## config.mk

```make
export PLATFORM = asap7
export DESIGN_NAME = keypad_scan_ctrl_flat
export DESIGN_NICKNAME = d
export VERILOG_FILES = /design/src/rtl/keypad_scan_ctrl_if.sv /design/src/rtl/keypad_scan_ctrl.sv /design/src/flat_wrapper.sv
export SDC_FILE = /design/constraint.sdc
export NUM_CORES = 1
export LEC_CHECK = 0
export BUFFER_PORTS_ARGS = -buffer_cell BUFx2_ASAP7_75t_R
export CAP_MARGIN = 20
export CORE_MARGIN = 1
export CORE_UTILIZATION = 45
export CORNER = WC
export DETAILED_ROUTE_END_ITERATION = 12
export PLACE_DENSITY = 0.67
export SLEW_MARGIN = 10
export SYNTH_ARGS = -nofsm -noshare
export SYNTH_HDL_FRONTEND = slang
export SYNTH_SLANG_ARGS = --single-unit
```

## constraint.sdc

```tcl
# times in ps, capacitances in fF
create_clock -name clk -period 580 [get_ports clk]
set_input_delay 116 -clock clk [delete_from_list [all_inputs] [get_ports clk]]
set_output_delay 116 -clock clk [all_outputs]
set_load 1 [all_outputs]
```

## src/rtl/keypad_scan_ctrl_if.sv

```systemverilog
// Signal bundle between the keypad pins / AHB keyboard interface and the scan sequencer.
// The master side drives columns and clear; the slave (scanner) drives rows and results.
interface keypad_scan_ctrl_if;
  logic [3:0]  col;
  logic [3:0]  row;
  logic        key_clear;
  logic [15:0] key_data;
  logic [3:0]  key_interrupt;
  logic        frame_done;

  modport master (
    output col,
    output key_clear,
    input  row,
    input  key_data,
    input  key_interrupt,
    input  frame_done
  );

  modport slave (
    input  col,
    input  key_clear,
    output row,
    output key_data,
    output key_interrupt,
    output frame_done
  );
endinterface

```

## src/rtl/keypad_scan_ctrl.sv

```systemverilog
// 4x4 keypad scanner: one-cold row drive, synchronized column sampling, frame-level
// debounce, stable key bitmap and sticky per-row press interrupts.
module keypad_scan_ctrl #(
  parameter int SCAN_DIV = 50000,
  parameter int DEBOUNCE = 4
) (
  input  logic               clk,
  input  logic               rstn,
  keypad_scan_ctrl_if.slave  kif
);

  localparam int              CNT_W   = (SCAN_DIV > 1) ? $clog2(SCAN_DIV) : 1;
  localparam logic [CNT_W-1:0] CNT_MAX = CNT_W'(SCAN_DIV - 1);
  localparam logic [3:0]      DEB     = 4'(DEBOUNCE);

  logic [3:0]       col_meta;
  logic [3:0]       col_sync;
  logic [CNT_W-1:0] cnt;
  logic [1:0]       r;
  logic [15:0]      raw;
  logic [15:0]      last_raw;
  logic [15:0]      key_data_reg;
  logic [3:0]       stable;
  logic [3:0]       irq_reg;
  logic             frame_done_reg;

  logic             sample;
  logic             frame_end;
  logic [15:0]      raw_done;
  logic [15:0]      press;
  logic [3:0]       press_row;
  logic [3:0]       stable_next;
  logic             commit;
  logic [3:0]       irq_set;
  logic [3:0]       irq_next;

  assign sample    = (cnt == CNT_MAX);
  assign frame_end = sample && (r == 2'd3);
  // The row 3 nibble is still being sampled on the frame-end edge, so splice it in.
  assign raw_done  = {~col_sync, raw[11:0]};
  assign press     = raw_done & ~key_data_reg;

  generate
    for (genvar gi = 0; gi < 4; gi++) begin : g_press_row
      assign press_row[gi] = |press[4*gi +: 4];
    end
  endgenerate

  always_comb begin
    stable_next = 4'd1;
    if (raw_done == last_raw) begin
      stable_next = (stable >= DEB) ? DEB : stable + 4'd1;
    end
    commit   = (stable_next >= DEB);
    irq_set  = (frame_end && commit) ? press_row : 4'b0000;
    // A set arriving on the same edge as a clear takes priority for that bit.
    irq_next = (kif.key_clear ? 4'b0000 : irq_reg) | irq_set;
  end

  always_ff @(posedge clk or negedge rstn) begin
    if (!rstn) begin
      col_meta <= 4'b1111;
      col_sync <= 4'b1111;
    end else begin
      col_meta <= kif.col;
      col_sync <= col_meta;
    end
  end

  always_ff @(posedge clk or negedge rstn) begin
    if (!rstn) begin
      cnt <= '0;
      r   <= 2'd0;
      raw <= '0;
    end else begin
      if (sample) begin
        cnt            <= '0;
        r              <= r + 2'd1;
        raw[4*r +: 4]  <= ~col_sync;
      end else begin
        cnt <= cnt + CNT_W'(1);
      end
    end
  end

  always_ff @(posedge clk or negedge rstn) begin
    if (!rstn) begin
      last_raw       <= '0;
      stable         <= '0;
      key_data_reg   <= '0;
      irq_reg        <= '0;
      frame_done_reg <= 1'b0;
    end else begin
      frame_done_reg <= frame_end;
      irq_reg        <= irq_next;
      if (frame_end) begin
        stable   <= stable_next;
        last_raw <= raw_done;
        if (commit) begin
          key_data_reg <= raw_done;
        end
      end
    end
  end

  assign kif.row           = ~(4'b0001 << r);
  assign kif.key_data      = key_data_reg;
  assign kif.key_interrupt = irq_reg;
  assign kif.frame_done    = frame_done_reg;

endmodule

```

## src/flat_wrapper.sv

```systemverilog
// flat-port wrapper written by rule: the top's interface ports become plain ports
module keypad_scan_ctrl_flat 
#(
  parameter int SCAN_DIV = 50000,
  parameter int DEBOUNCE = 4
)
  (clk, rstn, kif_col, kif_key_clear, kif_row, kif_key_data, kif_key_interrupt, kif_frame_done);
  keypad_scan_ctrl_if kif_i ();
  input  logic clk;
  input  logic rstn;
  input wire logic [$bits(kif_i.col)-1:0] kif_col;
  input wire logic [$bits(kif_i.key_clear)-1:0] kif_key_clear;
  output wire logic [$bits(kif_i.row)-1:0] kif_row;
  output wire logic [$bits(kif_i.key_data)-1:0] kif_key_data;
  output wire logic [$bits(kif_i.key_interrupt)-1:0] kif_key_interrupt;
  output wire logic [$bits(kif_i.frame_done)-1:0] kif_frame_done;
  assign kif_i.col = kif_col;
  assign kif_i.key_clear = kif_key_clear;
  assign kif_row = kif_i.row;
  assign kif_key_data = kif_i.key_data;
  assign kif_key_interrupt = kif_i.key_interrupt;
  assign kif_frame_done = kif_i.frame_done;
  keypad_scan_ctrl #(.SCAN_DIV(SCAN_DIV), .DEBOUNCE(DEBOUNCE)) u_core (.clk(clk), .rstn(rstn), .kif(kif_i));
endmodule
```

==> impl_metrics.csv, run 1 <==
group,metric,value,unit
clocking,cts_hold_buf,0,
hold_path,hold_depth,1,
logic_synthesis,netlist_top_cells_area,"DFFASRHQNx1, OA21x2, XOR2x2, INVx1, OR3x1",
route,drt-total-wl,904,um
final_layout,multi_input_area,20.3,um2
sta,drv_slew,0,
route,drt_iter0_drc,57,
placed_design,place_congestion,0.524,
clocking,cts-buffers-inserted,9,
outcome,status,"completed",
grt,grt_pass1_vias,3188,
logic_synthesis,synth.cell_area,54.1,um2
sta,setup_viol,0,
grt,grt_overflow,0,
clocking,clock_latency,91,ps
sta,period_minus_slack,518,ps
logic_synthesis,yosys_warnings,1,
floorplan,core,118,um2
route,first_pass_iters,3,
worst_setup_path,end_kind,"flop",
logic_synthesis,syn_area_per_cell,0.163,um2
route,drt-wirelength-per-cell,1.71,um
route,vias_per_cell,6.37,
logic_synthesis,yosys_register_bits,78,
sta,fin_skew,6.28,ps
sta,worst_pin_slew,241,ps
worst_setup_path,crit_path_start_kind,"flop",
hold_path,min_from,"kif_col[0]",
floorplan,die_area,168,um2
clocking,clockBufferDepth,2,
final_layout,fin_nets,451,
floorplan,die_w,13.0,um
route,drc,0,
clocking,clk_pin_slew_worst_paths,35,ps
grt,track_usage,0.0693,
route,ant_nets,0,
final_layout,antenna_cells,0,
worst_setup_path,crit_fanout,16,
logic_synthesis,yosys.area.top_type,"DFFASRHQNx1",
floorplan,io_pins,32,
logic_synthesis,syn-instance-count,332,
sta,min_period_over_period,0.893,
sta,max_slew_margin,0.246,
final_layout,drive_gt1_frac,0.310,
logic_synthesis,synth.distinct_cells,28,
power,power_density,2730,mW/mm2
floorplan,start_util,0.459,
final_layout,final_cell_mix,"DFFASRHQNx1, TIEHIx1, INVx1",
sta,max_freq,1930,MHz
placed_design,hpwl,644,um
clocking,cts_htree_levels,3,
worst_setup_path,r2r-end,"u_core.kif.key_data[12]",
worst_setup_path,cp_data_required_time,665,ps
grt,grt_pass1_wl,1.50,mm
clocking,cts_setup_buffers,0,
sta,hold_viol,0,
sta,tns,0,ps
floorplan,die_y,13.0,um
worst_setup_path,ff2ff_path_depth,6,
grt,grt_max_degree,49,
power,ir_drop,1620,uV
logic_synthesis,ys_seq_area_frac,0.547,
clocking,cts_root_buf,"BUFx4",
sta,rsz0062_at_grt,"false",
placed_design,port_buffers,31,
logic_synthesis,synth_top_area_frac,0.547,
clocking,cts_num_sinks,78,
hold_path,hold_path_class,"in2reg",
final_layout,fill_cells,624,
worst_setup_path,r2r_start,"u_core.cnt[6]",
final_layout,regArea,29.6,um2
clocking,post_cts_resize_count,0,
final_layout,areaGrowthSynthToFinish,16.2,%
clocking,cts_tree,"done",
final_layout,fin_util,0.533,
worst_setup_path,critical_path_arrival,603,ps
hold_path,holdPathEnd,"u_core.col_meta[0]",
floorplan,num_rows,40,
run,cap_violations,0,
worst_setup_path,setup.worst_path.class,"reg2reg",
route,vias,3368,
worst_setup_path,reg2reg_slack,62,ps
power,p_leak,701,nW
## power breakdown
group / switching [mW] / internal [mW] / total, mW
logic: 0.00663 / 0.00158 / 0.00872
registers: 0.000298 / 0.0722 / 0.0726
clock network: 0.0407 / 0.0496 / 0.0903
total: 0.0476 / 0.123 / 0.172
## how the worst max path moves through the flow
stage,startpoint,to,cells after the start
after detailed placement,u_core.cnt[6],u_core.kif.key_data[14],6
after global placement,u_core.cnt[6],u_core.kif.key_data[15],6
after floorplan,u_core.cnt[1],u_core.cnt[15],5
after CTS,u_core.cnt[6],u_core.kif.key_data[12],6
after global routing,u_core.cnt[6],u_core.kif.key_data[12],6
final,u_core.cnt[6],u_core.kif.key_data[12],6
## final cells by class
cell class / instances / share of cell area
Clock buffer: 15 / 0.0311
Tie cell: 78 / 0.0543
Tap cell: 80 / 0.0371
Clock inverter: 1 / 0.00116
Inverter: 51 / 0.0362
Sequential cell: 78 / 0.471
Timing Repair Buffer: 39 / 0.0462
Multi-Input combinational cell: 187 / 0.323
## cells by family (layout without fill, tap and decap cells)
logic type | after synthesis | count (layout) | synth area share
simple gates | 91 | 91 | 0.156
other cells | 1 | 78 | 0.000809
compound gates | 70 | 70 | 0.143
buf+inv | 66 | 106 | 0.0768
xor+xnor | 26 | 26 | 0.0771
flops | 78 | 78 | 0.547
## cell usage after synthesis
| master | n |
|---|---|
| OAI21x1 | 6 |
| BUFx12f | 2 |
| INVx4 | 1 |
| TIEHIx1 | 1 |
| NOR2x1 | 7 |
| OR4x2 | 2 |
| XOR2x2 | 15 |
| NAND2x1 | 17 |
| BUFx6f | 4 |
| AOI21x1 | 12 |
| BUFx3 | 2 |
| OR5x1 | 4 |
| DFFASRHQNx1 | 78 |
| BUFx4f | 2 |
| AO22x2 | 4 |
| XNOR2x2 | 11 |
| AND3x1 | 4 |
| BUFx2 | 5 |
| OR4x1 | 15 |
| NOR2x2 | 1 |
| AO21x1 | 9 |
| OR3x1 | 22 |
| INVx1 | 50 |
| AO22x1 | 4 |
| AND2x2 | 15 |
| OR2x2 | 4 |
| OA21x2 | 31 |
| AO221x1 | 4 |
## worst max-delay path, cell delays in order, from the launching register on
cell	delay [ps]
DFFASRHQNx1	125
OR3x1	57
OR5x1	99
OR4x1	78
BUFx2	65
OA21x2	51
AO21x1	34
## through the flow
step	worst slack (ps)	std cells	hold WS, ps	power [mW]	instance area [um2]
floorplan	92.5	409	67.2	0.0795	57.5
global placement	77.9	513	68.0	0.0834	60.8
detailed placement	69.6	513	68.2	0.0835	60.8
CTS	64.6	529	17.8	0.173	62.8
global route	49.8	529	13.1	0.177	62.8
finish	61.8	529	20.4	0.172	62.8
## layer usage
metal / track usage / wire length, um
M3: 0.136 / 452
M5: 0.0262 / 28
M7: 0 / 0
M2: 0.160 / 354
M4: 0.0194 / 69
M6: 0 / 0
Power figures use the tool's default switching activity.
==> run 2, diff against run 1 <==
- CELL_PAD_IN_SITES_DETAIL_PLACEMENT: default -> 2
- CELL_PAD_IN_SITES_GLOBAL_PLACEMENT: default -> 2
- CORE_UTILIZATION: 45 -> 43
- PLACE_DENSITY: 0.67 -> 0.84
==> run 2 against run 1 <==
Against the previous run: register-to-register slack improved by 2 ps; die area rose by 3.9%; maximum frequency increased by 0.31%; sequential power is essentially flat; via count fell by 1.1%; final cell count is 0.95% higher; global-route usage is 0.71 points higher; utilization decreased by 2.6 points; first-iteration DRC count up 89%.
==> impl_metrics.csv, run 2 (synthesized netlist as in run 1, its figures left out) <==
group,metric,value,unit
route,drt-wirelength-per-cell,1.94,um
sta,period_minus_slack,517,ps
outcome,status,"completed",
power,p_leak,699,nW
sta,max_freq,1940,MHz
placed_design,hpwl,778,um
floorplan,die_y,13.2,um
worst_setup_path,path_delay_family,"simple AND/OR/NAND/NOR gates",
clocking,clock_latency,93,ps
power,ir_drop,1700,uV
worst_setup_path,path_cells,"OR5x1, OR4x1, OR5x1, XOR2x2, AND2x2",
grt,track_usage,0.0764,
floorplan,start_util,0.437,
route,m3_length,553,um
worst_setup_path,critical_path_buf_inv_count,0,
final_layout,areaGrowthSynthToFinish,16.1,%
route,first_pass_iters,3,
route,vias,3331,
worst_setup_path,crit_fanout,6,
floorplan,num_rows,41,
final_layout,fin_nets,454,
sta,tns,0,ps
placed_design,port_buffers,31,
sta,worst_pin_slew,143,ps
clocking,cts_num_sinks,78,
floorplan,die_w,13.2,um
route,drt-m2-wl,406,um
sta,drv_slew,0,
sta,rsz0062_at_grt,"false",
clocking,post_cts_resize_count,0,
grt,grt_max_degree,33,
placed_design,place_area,61.1,um2
clocking,clockBufferDepth,2,
floorplan,io_pins,32,
route,drt_iter0_drc,108,
grt,grt_pass1_wl,1.72,mm
worst_setup_path,critical_path_arrival,581,ps
floorplan,die_area,175,um2
final_layout,final_cell_mix,"DFFASRHQNx1, TIEHIx1, INVx1",
placed_design,place_congestion,0.536,
worst_setup_path,setup.worst_path.class,"reg2reg",
clocking,cts_hold_buf,0,
clocking,cts_htree_levels,3,
worst_setup_path,crit_top_cell,"OR5x1",
final_layout,drive_gt1_frac,0.314,
clocking,clk_pin_slew_worst_paths,38,ps
floorplan,core,124,um2
route,ant_nets,0,
clocking,cts-buffers-inserted,9,
sta,setup_viol,0,
hold_path,hold_path_class,"in2reg",
route,drc,0,
sta,hold_viol,0,
worst_setup_path,crit_slowest_cell,"DFFASRHQNx1",
final_layout,stdcell_area,62.8,um2
clocking,cts_setup_buffers,0,
grt,grt_overflow,0,
run,cap_violations,0,
final_layout,antenna_cells,0,
route,vias_per_cell,6.24,
clocking,cts_root_buf,"BUFx4",
worst_setup_path,cp_data_required_time,644,ps
clocking,cts_tree,"done",
sta,fin_skew,6.43,ps
final_layout,fin_util,0.508,
power,power_density,2570,mW/mm2
grt,grt_pass1_vias,3431,
route,drt-total-wl,1.03,mm
route,wl_m4,52,um
worst_setup_path,end_kind,"flop",
worst_setup_path,crit_path_start_kind,"flop",
sta,min_period_over_period,0.891,
worst_setup_path,cpPeakStageDelay,123,ps
sta,max_slew_margin,0.554,
[run 2: cell count changes in the layout (fill, tap and decap cells not counted)]
cell / previous run / this run
BUFx10: 3 / 1
INVx4: 1 / 5
BUFx2: 38 / 40
BUFx8: 2 / 1
BUFx3: 1 / 2
INVx3: 1 / 0
[run 2: routing by layer]
layer	part of all wire	track usage
M2	0.39	0.168
M3	0.53	0.163
M4	0.050	0.0183
M5	0.022	0.0253
M6	0	0
M7	0	0
[run 2: stage by stage]
step                total power [mW]  instances  hold slack (ps)  worst slack (ps)
finish                         0.162        534             17.9              63.4
global route                   0.168        534             9.12              49.3
CTS                            0.163        534             14.7              62.9
detailed placement            0.0837        518             68.9              69.3
global placement              0.0836        518             67.5              73.6
floorplan                     0.0795        409             67.2              92.5
[run 2: layout make-up]
cell class / instances / area [um2]
Fill cell: 808 / 60.9
Sequential cell: 78 / 29.6
Multi-Input combinational cell: 187 / 20.3
Tie cell: 78 / 3.41
Timing Repair Buffer: 42 / 3.13
Tap cell: 82 / 2.39
Inverter: 51 / 2.27
Clock buffer: 12 / 1.37
Clock inverter: 4 / 0.350
[run 2: path summary, 6_finish.rpt]
| path | start | endpoint | slack (ps) | cells after the start |
|---|---|---|---|---|
| hold reg to reg | u_core.col_meta[3] | u_core.col_sync[3] | 66 | 1 |
| setup reg to reg | u_core.cnt[1] | u_core.cnt[15] | 63 | 5 |
| hold / removal | kif_col[0] | u_core.col_meta[0] | 18 | 1 |
| min in group asynchronous | rstn | u_core.kif.key_data[6] | 21 | 1 |
| max in group asynchronous | rstn | u_core.col_meta[3] | 386 | 2 |
| setup / recovery | u_core.cnt[1] | u_core.cnt[15] | 63 | 5 |
[run 2: where the power goes]
part / internal [mW] / total, mW / switching [mW] / leakage, nW
Combinational: 0.00167 / 0.00895 / 0.00676 / 520
Sequential: 0.0721 / 0.0726 / 0.000324 / 149
Clock: 0.0361 / 0.0801 / 0.0440 / 29.0
